--- src/rtl/ad1_pkg.sv ---
// ad1_pkg: shared types and constants for the Pmod AD1 sample scheduler.
// Frame geometry, result widths and the reserved timer source id.
package ad1_pkg;

    localparam int ID_W      = 4;
    localparam int FRAME_LEN = 16;
    localparam int DATA_W    = 12;

    localparam logic [ID_W-1:0] TIMER_ID = 4'd15;

    typedef enum logic [2:0] {
        ST_IDLE  = 3'd0,
        ST_START = 3'd1,
        ST_SHIFT = 3'd2,
        ST_QUIET = 3'd3,
        ST_OUT   = 3'd4
    } ad1_state_e;

endpackage

--- src/rtl/ad1_rr_arbiter.sv ---
// ad1_rr_arbiter: round-robin grant among external sample requesters.
// The pointer moves to one past the last granted index.
module ad1_rr_arbiter #(
    parameter int NUM_REQ = 2
) (
    input  logic               clk,
    input  logic               rst_n,
    input  logic               i_en,
    input  logic [NUM_REQ-1:0] i_req,
    output logic [NUM_REQ-1:0] o_gnt,
    output logic [3:0]         o_idx
);

    localparam int PW = (NUM_REQ > 1) ? $clog2(NUM_REQ) : 1;

    logic [PW-1:0] r_ptr;
    logic [PW-1:0] w_nptr;
    logic [PW-1:0] w_sel;
    logic          w_found;
    int            w_k;

    // Scan from the pointer, wrapping once, for the first active request
    always_comb begin
        o_gnt   = '0;
        o_idx   = '0;
        w_found = 1'b0;
        w_nptr  = r_ptr;
        w_k     = 0;
        w_sel   = '0;
        for (int i = 0; i < NUM_REQ; i++) begin
            w_k = int'(r_ptr) + i;
            if (w_k >= NUM_REQ) begin
                w_k = w_k - NUM_REQ;
            end
            w_sel = PW'(w_k);
            if (i_en && !w_found && i_req[w_sel]) begin
                w_found      = 1'b1;
                o_gnt[w_sel] = 1'b1;
                o_idx        = 4'(w_k);
                w_nptr       = (w_k == NUM_REQ - 1) ? '0 : PW'(w_k + 1);
            end
        end
    end

    // Advance the pointer only when a grant is actually issued
    always_ff @(posedge clk or negedge rst_n) begin
        if (!rst_n) begin
            r_ptr <= '0;
        end else if (w_found) begin
            r_ptr <= w_nptr;
        end
    end

endmodule

--- src/rtl/ad1_sample_sched.sv ---
// ad1_sample_sched: arbitrates requesters and a periodic timer onto one
// Pmod AD1 converter, runs the serial frame and hands back the result.
module ad1_sample_sched
    import ad1_pkg::*;
#(
    parameter int NUM_REQ   = 2,
    parameter int CLK_DIV   = 4,
    parameter int QUIET_CYC = 8,
    parameter int DUAL_MODE = 1
) (
    input  logic               s_axi_aclk,
    input  logic               s_axi_aresetn,
    input  logic [NUM_REQ-1:0] req,
    output logic [NUM_REQ-1:0] gnt,
    input  logic [15:0]        period,
    output logic               smp_valid,
    input  logic               smp_ready,
    output logic [ID_W-1:0]    smp_id,
    output logic [DATA_W-1:0]  smp_ch0,
    output logic [DATA_W-1:0]  smp_ch1,
    output logic               overrun,
    input  logic               clr_overrun,
    output logic               busy,
    output logic               SCK,
    output logic               CS,
    input  logic               D0,
    input  logic               D1
);

    localparam int DW = (CLK_DIV > 1) ? $clog2(CLK_DIV) : 1;
    localparam int QW = (QUIET_CYC > 1) ? $clog2(QUIET_CYC) : 1;
    localparam int EW = $clog2(FRAME_LEN + 1);

    ad1_state_e        r_state;
    ad1_state_e        w_nxt;
    logic              r_rdy;
    logic [DW-1:0]     r_div;
    logic              r_hi;
    logic [EW-1:0]     r_edges;
    logic [QW-1:0]     r_qcnt;
    logic [DATA_W-1:0] r_sh0;
    logic [DATA_W-1:0] r_sh1;
    logic [DATA_W-1:0] r_ch0;
    logic [DATA_W-1:0] r_ch1;
    logic [ID_W-1:0]   r_src;
    logic [ID_W-1:0]   r_id;
    logic [15:0]       r_tmr;
    logic              r_pend;
    logic              r_ovr;

    logic              w_idle;
    logic              w_take;
    logic              w_tmr_gnt;
    logic              w_arb_en;
    logic              w_div_end;
    logic              w_rise;
    logic              w_shift_done;
    logic              w_q_end;
    logic              w_tick;
    logic [NUM_REQ-1:0] w_arb_gnt;
    logic [3:0]        w_arb_idx;

    assign w_idle       = (r_state == ST_IDLE);
    assign w_take       = w_idle && r_rdy && (r_pend || (|req));
    assign w_tmr_gnt    = w_idle && r_rdy && r_pend;
    assign w_arb_en     = w_idle && r_rdy && !r_pend;
    assign w_div_end    = (r_div == DW'(CLK_DIV - 1));
    assign w_rise       = (r_state == ST_SHIFT) && w_div_end && !r_hi;
    assign w_shift_done = w_div_end && r_hi && (r_edges == EW'(FRAME_LEN));
    assign w_q_end      = (r_qcnt == QW'(QUIET_CYC - 1));
    assign w_tick       = (period != 16'd0) && (r_tmr == 16'd1);

    ad1_rr_arbiter #(
        .NUM_REQ (NUM_REQ)
    ) u_arb (
        .clk   (s_axi_aclk),
        .rst_n (s_axi_aresetn),
        .i_en  (w_arb_en),
        .i_req (req),
        .o_gnt (w_arb_gnt),
        .o_idx (w_arb_idx)
    );

    // State register; r_rdy keeps grants off while reset is held
    always_ff @(posedge s_axi_aclk or negedge s_axi_aresetn) begin
        if (!s_axi_aresetn) begin
            r_state <= ST_IDLE;
            r_rdy   <= 1'b0;
        end else begin
            r_state <= w_nxt;
            r_rdy   <= 1'b1;
        end
    end

    // Next-state decode for one conversion frame
    always_comb begin
        w_nxt = r_state;
        case (r_state)
            ST_IDLE:  if (w_take) w_nxt = ST_START;
            ST_START: w_nxt = ST_SHIFT;
            ST_SHIFT: if (w_shift_done) w_nxt = ST_QUIET;
            ST_QUIET: if (w_q_end) w_nxt = ST_OUT;
            ST_OUT:   if (smp_ready) w_nxt = ST_IDLE;
            default:  w_nxt = ST_IDLE;
        endcase
    end

    // SCK divider, rising-edge count and MSB-first capture of both lines
    always_ff @(posedge s_axi_aclk or negedge s_axi_aresetn) begin
        if (!s_axi_aresetn) begin
            r_div   <= '0;
            r_hi    <= 1'b0;
            r_edges <= '0;
            r_sh0   <= '0;
            r_sh1   <= '0;
        end else if (r_state != ST_SHIFT) begin
            r_div   <= '0;
            r_hi    <= 1'b0;
            r_edges <= '0;
        end else if (w_div_end) begin
            r_div <= '0;
            r_hi  <= ~r_hi;
            if (w_rise) begin
                r_edges <= r_edges + 1'b1;
                r_sh0   <= {r_sh0[DATA_W-2:0], D0};
                r_sh1   <= {r_sh1[DATA_W-2:0], D1};
            end
        end else begin
            r_div <= r_div + 1'b1;
        end
    end

    // Chip-select high time between frames
    always_ff @(posedge s_axi_aclk or negedge s_axi_aresetn) begin
        if (!s_axi_aresetn) begin
            r_qcnt <= '0;
        end else if (r_state != ST_QUIET) begin
            r_qcnt <= '0;
        end else begin
            r_qcnt <= r_qcnt + 1'b1;
        end
    end

    // Source latched at grant, results presented together on entry to OUT
    always_ff @(posedge s_axi_aclk or negedge s_axi_aresetn) begin
        if (!s_axi_aresetn) begin
            r_src <= '0;
            r_id  <= '0;
            r_ch0 <= '0;
            r_ch1 <= '0;
        end else begin
            if (w_take) begin
                r_src <= r_pend ? TIMER_ID : w_arb_idx;
            end
            if ((r_state == ST_QUIET) && w_q_end) begin
                r_id  <= r_src;
                r_ch0 <= r_sh0;
                r_ch1 <= (DUAL_MODE != 0) ? r_sh1 : '0;
            end
        end
    end

    // Period timer; a zero count after reset just loads the period
    always_ff @(posedge s_axi_aclk or negedge s_axi_aresetn) begin
        if (!s_axi_aresetn) begin
            r_tmr <= '0;
        end else if (period != 16'd0) begin
            if (r_tmr <= 16'd1) begin
                r_tmr <= period;
            end else begin
                r_tmr <= r_tmr - 16'd1;
            end
        end
    end

    // Pending tick and sticky overrun when a tick finds one still waiting
    always_ff @(posedge s_axi_aclk or negedge s_axi_aresetn) begin
        if (!s_axi_aresetn) begin
            r_pend <= 1'b0;
            r_ovr  <= 1'b0;
        end else begin
            if (w_tick) begin
                r_pend <= 1'b1;
            end else if (w_tmr_gnt) begin
                r_pend <= 1'b0;
            end
            if (w_tick && r_pend && !w_tmr_gnt) begin
                r_ovr <= 1'b1;
            end else if (clr_overrun) begin
                r_ovr <= 1'b0;
            end
        end
    end

    assign gnt       = w_arb_gnt;
    assign busy      = !w_idle;
    assign smp_valid = (r_state == ST_OUT);
    assign smp_id    = r_id;
    assign smp_ch0   = r_ch0;
    assign smp_ch1   = r_ch1;
    assign overrun   = r_ovr;
    assign CS        = !((r_state == ST_START) || (r_state == ST_SHIFT));
    assign SCK       = !((r_state == ST_SHIFT) && !r_hi);

endmodule

--- config.mk ---
export PLATFORM = ihp-sg13g2
export DESIGN_NAME = ad1_sample_sched
export DESIGN_NICKNAME = d
export VERILOG_FILES = /design/src/rtl/ad1_pkg.sv /design/src/rtl/ad1_rr_arbiter.sv /design/src/rtl/ad1_sample_sched.sv
export SDC_FILE = /design/constraint.sdc
export NUM_CORES = 1
export LEC_CHECK = 0
export BUFFER_PORTS_ARGS = -buffer_cell sg13g2_buf_2
export CAP_MARGIN = 0
export CORE_ASPECT_RATIO = 0.8
export CORE_MARGIN = 25
export CORE_UTILIZATION = 60
export DETAILED_ROUTE_END_ITERATION = 12
export PLACE_DENSITY_LB_ADDON = 0.1
export SLEW_MARGIN = 40
export SYNTH_ARGS = -nofsm -noshare
export SYNTH_HDL_FRONTEND = slang
export SYNTH_SLANG_ARGS = --single-unit
--- constraint.sdc ---
create_clock -name s_axi_aclk -period 3 [get_ports s_axi_aclk]
set_input_delay 0.3 -clock s_axi_aclk [delete_from_list [all_inputs] [get_ports s_axi_aclk]]
set_output_delay 0.3 -clock s_axi_aclk [all_outputs]
set_load 0.05 [all_outputs]
# After elaboration in Yosys (flattened, before gate mapping)
# Cells that the tools add are included.
# word_totals
out_inout_bits,35
inputBits,24
regBits,90
wordCells,129
# classes
n_eq_ne,16
order_cmp,7
reduce_logical,39
n_mux,39
add_sub_neg,9
bitwise,3
# op_table
operator,n
"== test 32 x 2 -> 1 bit, second input constant",2
two-way mux 32 bit,2
">= comparator 32 x 3 -> 1 bit, second input constant",1
"subtractor 32 x 3 -> 32 bit, second input constant",1
logical AND 1 bit,18
two-way mux 1 bit,18
"== test 16 x 1 -> 1 bit, second input constant",1
"less-or-equal comparator 16 x 1 -> 1 bit, second input constant",1
two-way mux 16 bit,1
nonzero test 16 bit,1
"subtractor 16 x 1 -> 16 bit, second input constant",1
two-way mux 3 bit,5
two-way mux 5 bit,3
one-hot mux 3 bit (5 select lines),1
two-way mux 4 bit,3
nonzero test 2 bit,5
two-way mux 2 bit,4
zero test 1 bit,7
"== test 3 x 2 -> 1 bit, second input constant",2
"== test 3 bit, second input constant",2
"inequality test 3 x 2 -> 1 bit, second input constant",2
"adder 5 x 1 -> 5 bit, second input constant",1
"== test 5 bit, second input constant",1
"less-than comparator 1 x 2 -> 1 bit, second input constant",2
other kinds (20),28

# Logic depth before layout (Yosys ltp)
# Gate-level depths: netlist of the first run.
# logic_depth
depth_word,11
mapped_depth,7
ltp_nobuf,6

# Cells and area by module
# From an unflattened synthesis of the first run, not the netlist that was laid out.
# unflattened
cells_unflattened,349
hier_area_um2,7293.6
# by_module_without_submodules
module,area_per_inst_um2,seq_area_each_um2,cells_each,instances
ad1_sample_sched,7144.8,4360.0,336,1
ad1_rr_arbiter,148.8,49.0,13,1

# Worst setup path after synthesis of the first run
# OpenSTA, ideal clock, no wires.
# synth_path
path_type,register to output
start,register r_state[0]
end,output port gnt[1]
slack_ps,1497
t_arrival_ps,1203
path_stages_with_launch,6
path_cell_list,dfrbpq_1 > nor3_1 > inv_1 > nor3_1 > nand2_1 > nor2_1
# synth_via
elab_chain_cells,9
word_cells_on_any_way,11
cone_classes,3 x mux; 1 x bitwise; 7 x reduce/logical
# synth_lines
element,line,source
start: declaration,ad1_sample_sched.sv:34,ad1_state_e r_state;
start signal: assignment,ad1_sample_sched.sv:90,r_state <= w_nxt;
zero test 3 bit (*),ad1_sample_sched.sv:63,assign w_idle = (r_state == ST_IDLE);
logical AND 1 bit (*) (2 in series),ad1_sample_sched.sv:66,assign w_arb_en = w_idle && r_rdy && !r_pend;
logical AND 1 bit,ad1_rr_arbiter.sv:36,if (i_en && !w_found && i_req[w_sel]) begin
two-way mux 1 bit,ad1_rr_arbiter.sv:36,
zero test 1 bit,ad1_rr_arbiter.sv:36,
logical AND 1 bit (2 in series),ad1_rr_arbiter.sv:36,
two-way mux 2 bit (*),ad1_rr_arbiter.sv:36,
end: declaration,ad1_sample_sched.sv:14,"output logic [NUM_REQ-1:0] gnt,"
# Every way passes the cells marked *; elsewhere a longest branch is shown, timed or not.

# Final worst setup path of the first run
# layout_path
start,register r_state[1]
end,output port gnt[1]
# The elaborated chain is that of the path after synthesis.

==> metrics, run 1 <==
CP bufs+invs 2; Slew @ Worst Pin between 500 and 600 ps; Routed Antenna Nets 0; worst-case clock buffer depth 2; dpl ws 1410 ps; pins over their fanout limit 1; Worst path most repeated cell nor3_1; H-tree levels 4; synthesis-to-finish area growth 15.0%; CTS resizes 0; Avg Cell Area, Syn 20.7 um^2; critical path startpoint r_state[1]$_DFFE_PN0P_; Port Buf Inserts 58; die area 24800 um^2; TAP cells 0; CP Depth 6; Root Driver buf_4; # hold bufs at CTS 0; Die W approximately 170 um; # Post-CTS Setup Buffers 0; Slowest-stage cell, CP dfrbpq_1; power per cell area approximately 310 nW/um^2; starting density of the core 0.613; Clk pwr share 0.285; RSZ-0062 raised after global routing no; ANT cells 0; count of cell types in the netlist 29; Crit Path Class reg -> out; register area share after synthesis 0.609; vias in the first global route between 2k and 3k; DP Area about 7500 um^2; initial antenna violation count 0; Synthesis Warnings 1; Vias roughly 2.7k; final wirelength approximately 12 mm; top cells by count, synth dfrbpq_1 (86), mux2_1 (51), nor2_1 (29), o21ai_1 (25), inv_1 (19); grt total ovfl 0; cts bufs inserted 17; most common cell in the netlist dfrbpq_1; GP Congestion roughly 0.51; GRT Overall Usage 0.0663; 1st-iter DRT viols between 200 and 250; Worst Setup End Kind primary output; main area contributors after synthesis dfrbpq_1 (61%), mux2_1 (13%), o21ai_1 (3.3%); layout cell share with drive strength beyond 1 0.184; CTS clk-pin slew, worst paths approximately 30 ps; Net Count, Synth around 360; maximum fanout along the worst path 7; largest net degree at the start of global routing 17; Cell Area, Synth between 6000 and 7000 um^2; crit path to gnt[1]; Int Pwr 0.00207 W; #FFs+latches synth 86; Wirelength per Cell about 27 um; VDD IR-drop max between 4 and 5 mV; worst hold slack 105 ps; Gate power share 0.042; nets 446; Finished Cell Area approximately 8000 um^2; Final setup viols 0; first-pass detailed-route iteration total 4; Worst-Skew Late Latency between 300 and 400 ps; Final WS setup 1270 ps; Critical Path, Cell by Cell nor3_1, inv_1, nor3_1, nand2_1, nor2_1, buf_2; Switching Share 0.161; first-pass GRT wire length between 15 and 20 mm; DRC viols 0; FF-to-FF Start r_state[1]$_DFFE_PN0P_; CP startpoint kind register; final setup TNS 0 ps; HPWL after DPL around 8.9 mm; Worst EP arrival 1430 ps; Final Cycle Share 0.578; Crit path max-delay family simple AND/OR/NAND/NOR gates; CTS sink cnt 86; reg-to-reg setup timing slack 1390 ps; Synth Flop Type dfrbpq_1; share of the synthesized area in the top cell type 0.609; relative slew slack 0.798; R2R Path End smp_ch0[3]$_DFFE_PN0P_; Tot Pwr 0.00247 W; CTS tree built; Net Sw Power slightly below 0.0004 W; Peak Freq about 0.58 GHz; final clock skew 3.46 ps; Leakage 255 nW; final hold vios 0; failing checks fanout limit; outcome complete, but fails checks; worst hold path class in -> reg; DIE HEIGHT 146 um; Synth Instances 334; Via-to-Cell Ratio slightly above 6; Slew Viols, Final 0; io pins slightly below 60; Worst EP required between 2000 and 3000 ps; R2R cell count 5; Yosys top cell by area dfrbpq_1; Seq pwr share 0.673; Final min period about 1700 ps; Core Rows 25; max cap viols 0; slowest cell delay on critical path about 230 ps; core region area around 11000 um^2
worst min-delay path by stage:
stage                             start                  end  slack (ps)  cells after the start
finish                      clr_overrun  overrun$_DFFE_PN0P_         100                      2
global route                clr_overrun  overrun$_DFFE_PN0P_          80                      2
CTS                         clr_overrun  overrun$_DFFE_PN0P_          90                      2
detailed placement  overrun$_DFFE_PN0P_  overrun$_DFFE_PN0P_         290                      2
global placement    overrun$_DFFE_PN0P_  overrun$_DFFE_PN0P_         280                      2
floorplan           r_qcnt[0]$_DFF_PN0_  r_qcnt[0]$_DFF_PN0_         270                      1
cell families after synthesis:
kind of cell,count (synthesis),synth area share
multiplexers,51,0.134
AO/OA/AOI/OAI,54,0.0749
other,1,0.00105
XOR/XNOR,9,0.0189
flip-flops,86,0.609
buffers and inverters,35,0.0335
AND/OR/NAND/NOR,98,0.129
layout make-up:
cell class | count | area, um^2
multi-input combinational | 212 | 2470
timing repair buffer | 85 | 722
clock buffer | 17 | 392
clock inverter | 10 | 54.4
fill | 512 | 3330
tie | 1 | 7.26
sequential | 86 | 4210
inverter | 19 | 103
cells in the final DEF, fill, tap and decap left out, drive strengths merged:
master  Yosys  routed
xor2        4       4
and2        3       3
o21ai      25      25
nor4        9       9
or3         1       1
nand4       9       9
a221oi      1       1
xnor2       5       5
nand2b      6       6
nor2       30      30
mux2       51      51
tiehi       1       1
nand3       7       7
and4        1       1
dfrbpq     86      86
nand2      17      17
buf        16     102
inv        19      29
nand3b      2       2
a21oi      17      17
a22oi       9       9
nor3        7       7
a21o        2       2
or2         1       1
and3        2       2
nor2b       3       3
state kept, by name (all words and copies together) (netlist names):
signal       cells
r_sh0           12
overrun          1
r_tmr           16
r_hi             1
r_qcnt           3
r_rdy            1
r_pend           1
r_src            2
r_sh1           12
smp_ch1         12
r_edges          5
smp_id           2
smp_ch0         12
r_state          3
u_arb.r_ptr      1
r_div            2
worst register-to-register path, delay by kind of cell, from the launching register on:
kind	cells	stage delay, ps
muxes	1	210
buffers and inverters	1	310
and+or+nand+nor	3	720
DFF	1	250
power groups by stage:
stage / Clock, W / Sequential [W] / Combinational, W
2_1_floorplan: 0 / 0.00166 / 0.0000576
3_3_place_gp: 0 / 0.00167 / 0.0000982
3_5_place_dp: 0 / 0.00168 / 0.000102
4_1_cts: 0.000716 / 0.00166 / 0.000103
5_1_grt: 0.000762 / 0.00167 / 0.000117
6_report: 0.000703 / 0.00166 / 0.000103
layer usage:
layer	wire length [um]	share of wire	vias up	track usage
Metal5	0	0	-	0
Metal1	-	-	1421	-
Metal2	5990	0.52	1212	0.162
Metal3	5510	0.47	31	0.109
Metal4	119	0.010	0	0
metrics by stage:
stage,instances,utilization
after floorplan,334,-
after global placement,403,0.666
after detailed placement,403,0.666
after CTS,430,0.705
after global routing,430,0.705
final,430,0.705
Power figures use the tool's default switching activity.
==> run 2: changes to the inputs <==
- CORE_UTILIZATION: 60 -> 56
- clock period: 3 -> 1.6 ns (I/O delays scaled with it)
==> run 2 against run 1 <==
Against the previous run: the flow still finishes with violations (fanout limit); wire length increased by 1.2%; critical path depth is the same; final area is 1.6% higher; die area increased by 4.8%; sequential cell count unchanged; combinational power grew 90%; global-route usage shrank 0.23 points; core utilization is 1.4 points lower; setup slack lost 1100 ps; hold slack worse by 79 ps; register-to-register slack worse by 1200 ps; sequential share of layout area shrank 0.82 points; largest cell class unchanged.
==> metrics, run 2 (synthesized netlist as in run 1, its figures left out) <==
maximum fanout along the worst path 8 (+1); DRC viols 0 (unchanged); Core Rows 25 (unchanged); worst hold path class in -> reg; CP startpoint kind register; die area 26100 um^2 (+4.8%); RSZ-0062 raised after global routing no; Vias 2715 (+1.9%); max cap viols 0 (unchanged); starting density of the core 0.592 (-0.0214); Final min period around 1400 ps; nets 457 (+2.5%); CTS sink cnt 86 (unchanged); Peak Freq 0.719 GHz; TAP cells 0 (unchanged); layout cell share with drive strength beyond 1 0.188 (+0.00449); Finished Cell Area 8090 um^2 (+1.6%); Worst EP arrival 1600 ps (+170 ps); Sequential Area 4210 um^2 (unchanged); number of fill cells 528 (+3.1%); GR Layer Usage Metal2 0.154 (-0.00833); largest net degree at the start of global routing 17 (unchanged); Crit path max-delay family simple AND/OR/NAND/NOR gates; grt total ovfl 0 (unchanged); worst-case clock buffer depth 2 (unchanged); GR Util Metal3 0.108 (-0.000578); HPWL after DPL 8.92 mm (+0.67%); final setup TNS 0 ps (unchanged); core region area 11700 um^2 (+3.6%); GRT busiest layer Metal2; GRT Overall Usage 0.0640 (-0.00227); first-pass detailed-route iteration total 4 (unchanged); CTS clk-pin slew, worst paths 30 ps (about the same); # Post-CTS Setup Buffers 0 (unchanged); H-tree levels 4 (unchanged); cts bufs inserted 17 (unchanged); Final setup viols 0 (unchanged); area of the multi-input gates 2490 um^2 (+0.59%); ANT cells 0 (unchanged); Leakage 278 nW (+9.0%); Via-to-Cell Ratio 6.16 (-0.63%); Final Cycle Share 0.870; CP bufs+invs 2 (unchanged); Crit Path Class reg -> reg; final clock skew 8.86 ps (+5.40 ps); outcome complete, but fails checks; GP Congestion 0.517 (+1.4%); 1st-iter DRT viols 176 (-14%); final wirelength 11.7 mm (+1.2%); slowest cell delay on critical path 260 ps (+30 ps); final hold vios 0 (unchanged); initial antenna violation count 0 (unchanged); synthesis-to-finish area growth 16.8%; Routed Antenna Nets 0 (unchanged); Worst-Skew Late Latency 340 ps (about the same); Worst Setup End Kind register; DIE HEIGHT 149 um (+2.3%); vias in the first global route 2932 (+2.2%); relative slew slack 0.860 (+0.0628); most frequent cells in the layout dfrbpq_1 (86), buf_2 (60), mux2_1 (51); commonest non-fill, non-tap cell in the layout dfrbpq_1; Worst EP required 1810 ps (-890 ps); Critical Path, Cell by Cell nor2b_1, nand2_1, nor2_1, buf_1, buf_2, mux2_1; Die W 174 um (+2.5%); Metal4 usage 0 (unchanged); Slowest-stage cell, CP dfrbpq_1; Largest Register r_tmr; Port Buf Inserts 58 (unchanged); CTS tree built; Slew @ Worst Pin 350 ps (-157 ps); max reg flops 16 (unchanged); DP Area 7580 um^2 (+0.82%); Slew Viols, Final 0 (unchanged); io pins 59 (unchanged); failing checks fanout limit; VDD IR-drop max 11.0 mV (+130%); Wirelength per Cell 26.6 um (-1.4%); first-pass GRT wire length 19.1 mm (+1.6%); Root Driver buf_4; power per cell area 572 nW/um^2 (+85%); pins over their fanout limit 1 (unchanged)
run 2: layout make-up:
type	instances	share of cell area
flip-flops and latches	86	0.521
multi-input cells	212	0.307
repair buffers	96	0.103
clock buffers	17	0.0485
inverters	19	0.0128
clock inverters	10	0.00673
tie cells	1	0.000897
run 2: what timing repair did:
action	CTS	global route
setup endpoints to repair	0	2
hold endpoints to repair	1	2
resized for setup	0	2
hold buffers	1	2
run 2: stage by stage:
step                       util  std cells  total power [W]  setup WS, ps  hold WS, ps
after detailed placement  0.648        411          0.00334           257          291
after global routing      0.691        441          0.00479          74.2         3.42
final                     0.691        441          0.00463           209         26.0
after global placement    0.648        411          0.00332           271          283
after CTS                 0.687        439          0.00465          82.0         4.87
after floorplan               -        334          0.00323           237          242
run 2: power by group:
| group | internal [W] | switching [W] | total (W) |
|---|---|---|---|
| Sequential | 0.00303 | 0.0000909 | 0.00312 |
| Clock | 0.000772 | 0.000544 | 0.00132 |
| Combinational | 0.0000849 | 0.000111 | 0.000196 |
| Total | 0.00388 | 0.000746 | 0.00463 |
run 2: worst min-delay path, stage by stage:
cell	delay [ps]
buf_2	60
inv_1	40
a221oi_1	60
run 2: final timing paths:
kind | from | depth (start not counted) | slack, ps | endpoint
min | period[0] | 3 | 30 | r_tmr[0]$_DFFE_PN0P_
max | r_state[1]$_DFFE_PN0P_ | 6 | 210 | smp_ch0[5]$_DFFE_PN0P_
min in group asynchronous | s_axi_aresetn | 1 | 40 | r_sh1[1]$_DFFE_PN0P_
min reg2reg | r_qcnt[0]$_DFF_PN0_ | 1 | 300 | r_qcnt[0]$_DFF_PN0_
max in group asynchronous | s_axi_aresetn | 3 | 1040 | r_tmr[2]$_DFFE_PN0P_
max reg2reg | r_state[1]$_DFFE_PN0P_ | 6 | 210 | smp_ch0[5]$_DFFE_PN0P_
run 2: per-layer routing:
layer   vias up  wire length (um)
Metal1     1442                 -
Metal4        7               140
Metal2     1228              5950
Metal5        -                21
Metal3       38              5630
==> run 3: changes to the inputs <==
- CELL_PAD_IN_SITES_DETAIL_PLACEMENT: not set -> 1
- CELL_PAD_IN_SITES_GLOBAL_PLACEMENT: not set -> 1
- CORE_UTILIZATION: 56 -> 47
==> run 3 against run 2 <==
Against the previous run: the run still ends with fanout limit unresolved; non-clock buffer count is 1 lower; sequential share of layout area barely moved; first-iteration DRC count is 15% lower.
==> metrics, run 3 (synthesized netlist as in run 1, its figures left out) <==
Slew @ Worst Pin 353 ps (+3.28 ps); pins over their fanout limit 1 (unchanged); critical path startpoint r_state[1]$_DFFE_PN0P_; 1st-iter DRT viols 149 (-15%); vias in the first global route 3056 (+4.2%); failing checks fanout limit; Core Rows 28 (+12%); RSZ-0062 raised after global routing no; outcome complete, but fails checks; worst-case clock buffer depth 2 (unchanged); first-pass GRT wire length 20.2 mm (+6.1%); dpl ws 243 ps (-14.1 ps); Worst EP required 1440 ps (-370 ps); R2R Path End r_tmr[12]$_DFFE_PN0P_; Final setup viols 0 (unchanged); Worst-Skew Late Latency 340 ps (about the same); die area 29400 um^2 (+13%); max cap viols 0 (unchanged); CP startpoint kind register; Worst EP arrival 1280 ps (-320 ps); first-pass detailed-route iteration total 4 (unchanged); post-route Metal2 wirelength 6.74 mm (+13%); VDD IR-drop max 5.51 mV (-50%); largest net degree at the start of global routing 17 (unchanged); Vias 2785 (+2.6%); initial antenna violation count 0 (unchanged); relative slew slack 0.859 (-0.00131); HPWL after DPL 9.75 mm (+9.2%); Port Buf Inserts 58 (unchanged); placed cells 410 (-0.24%); Final Cycle Share 0.898 (+0.0284); DIE HEIGHT 159 um (+6.1%); GRT Overall Usage 0.0604 (-0.00362); Die W 186 um (+6.5%); io pins 59 (unchanged); number of fill cells 895 (+70%); Slew Viols, Final 0 (unchanged); cts bufs inserted 17 (unchanged); post-layout util 0.566 (-0.125); Final WS setup 163 ps (-45.5 ps); grt total ovfl 0 (unchanged); worst hold path class in -> reg; core region area 14300 um^2 (+22%); crit path to gnt[1]; Routed Antenna Nets 0 (unchanged); GP Congestion 0.518 (about the same); final hold vios 0 (unchanged); ANT cells 0 (unchanged); FF-to-FF Start r_tmr[5]$_DFFE_PN0P_; reg-to-reg setup timing slack 210 ps (about the same); H-tree levels 4 (unchanged); max reg flops 16 (unchanged); final clock skew 4.75 ps (-4.12 ps); area of the multi-input gates 2490 um^2 (unchanged); Worst Setup End Kind primary output; most frequent cells in the layout dfrbpq_1 (86), buf_2 (62), mux2_1 (51); nets 456 (-0.22%); DRC viols 0 (unchanged); maximum fanout along the worst path 6 (-2); starting density of the core 0.485 (-0.107); CTS clk-pin slew, worst paths 30 ps (about the same); commonest non-fill, non-tap cell in the layout dfrbpq_1; layout cell share with drive strength beyond 1 0.195 (+0.00725); Leakage 393 nW (+41%); Peak Freq 0.696 GHz (-3.2%); Post-Layout Cell Count 440 (-0.23%); Metal3 wire len 5.72 mm (+1.5%); Sequential Area 4210 um^2 (unchanged); Crit Path Class reg -> out; Max Used Layer Metal4; power per cell area 574 nW/um^2 (+0.29%); Via-to-Cell Ratio 6.33 (+2.8%); R2R cell count 7 (+1); CTS tree built; Root Driver buf_4; WL Metal4 130 um (-7.1%); final setup TNS 0 ps (unchanged); final wirelength 12.6 mm (+7.2%); Largest Register r_tmr; CTS sink cnt 86 (unchanged); Wirelength per Cell 28.6 um (+7.5%); TAP cells 0 (unchanged); synthesis-to-finish area growth 16.7% (about the same); Final min period 1440 ps (+45.5 ps)
[run 3: changes by cell type in the layout (fill, tap and decap cells not counted)]
cell           previous run  this run
buf_1                    33        30
buf_2                    60        62
buf_4                     1         2
dlygate4sd3_1             3         2
[run 3: how the worst min path moves through the flow]
stage	start	to	slack, ps	cells after the start
4_1_cts	D1	r_sh1[0]$_DFFE_PN0P_	10	2
5_1_grt	D1	r_sh1[0]$_DFFE_PN0P_	1	2
2_1_floorplan	clr_overrun	overrun$_DFFE_PN0P_	240	1
6_report	D1	r_sh1[0]$_DFFE_PN0P_	30	2
3_3_place_gp	overrun$_DFFE_PN0P_	overrun$_DFFE_PN0P_	280	2
3_5_place_dp	overrun$_DFFE_PN0P_	overrun$_DFFE_PN0P_	290	2
[run 3: layer usage]
layer	global-route usage	up-vias
Metal5	0	-
Metal4	0	0
Metal3	0.0979	34
Metal2	0.148	1300
Metal1	-	1451
[run 3: timing repair]
action / 4_1_cts / 5_1_grt
setup buffers: 0 / 1
endpoints found under the hold margin: 2 / 0
pin swaps: 0 / 1
resized for setup: 2 / 2
hold buffers: 2 / 0
setup endpoints to repair: 2 / 2
[run 3: area by class of cell]
class,instances,area share
clock buffer,17,0.0485
sequential,86,0.521
timing repair buffer,95,0.102
multi-input combinational,212,0.308
inverter,19,0.0128
clock inverter,10,0.00673
tie,1,0.000898
[run 3: metrics by stage]
stage | hold slack [ps] | power (W) | instance area [um^2]
after floorplan | 242 | 0.00323 | 6920
after global placement | 279 | 0.00332 | 7580
after detailed placement | 286 | 0.00334 | 7580
after CTS | 10.5 | 0.00468 | 8070
after global routing | 0.959 | 0.00480 | 8080
final | 26.5 | 0.00464 | 8080
[run 3: critical path: stages, from the launching register on]
cell and delay, ps:
dfrbpq_1 180, buf_2 110, nor3_2 110, inv_1 90
nor3_2 120, nand2_1 110, nor2_1 80, buf_4 140
[run 3: where the power goes]
| part | switching (W) | internal (W) | total, W |
|---|---|---|---|
| Clock | 0.000553 | 0.000772 | 0.00133 |
| Combinational | 0.000114 | 0.0000829 | 0.000197 |
| Sequential | 0.0000910 | 0.00303 | 0.00312 |
| Total | 0.000758 | 0.00388 | 0.00464 |
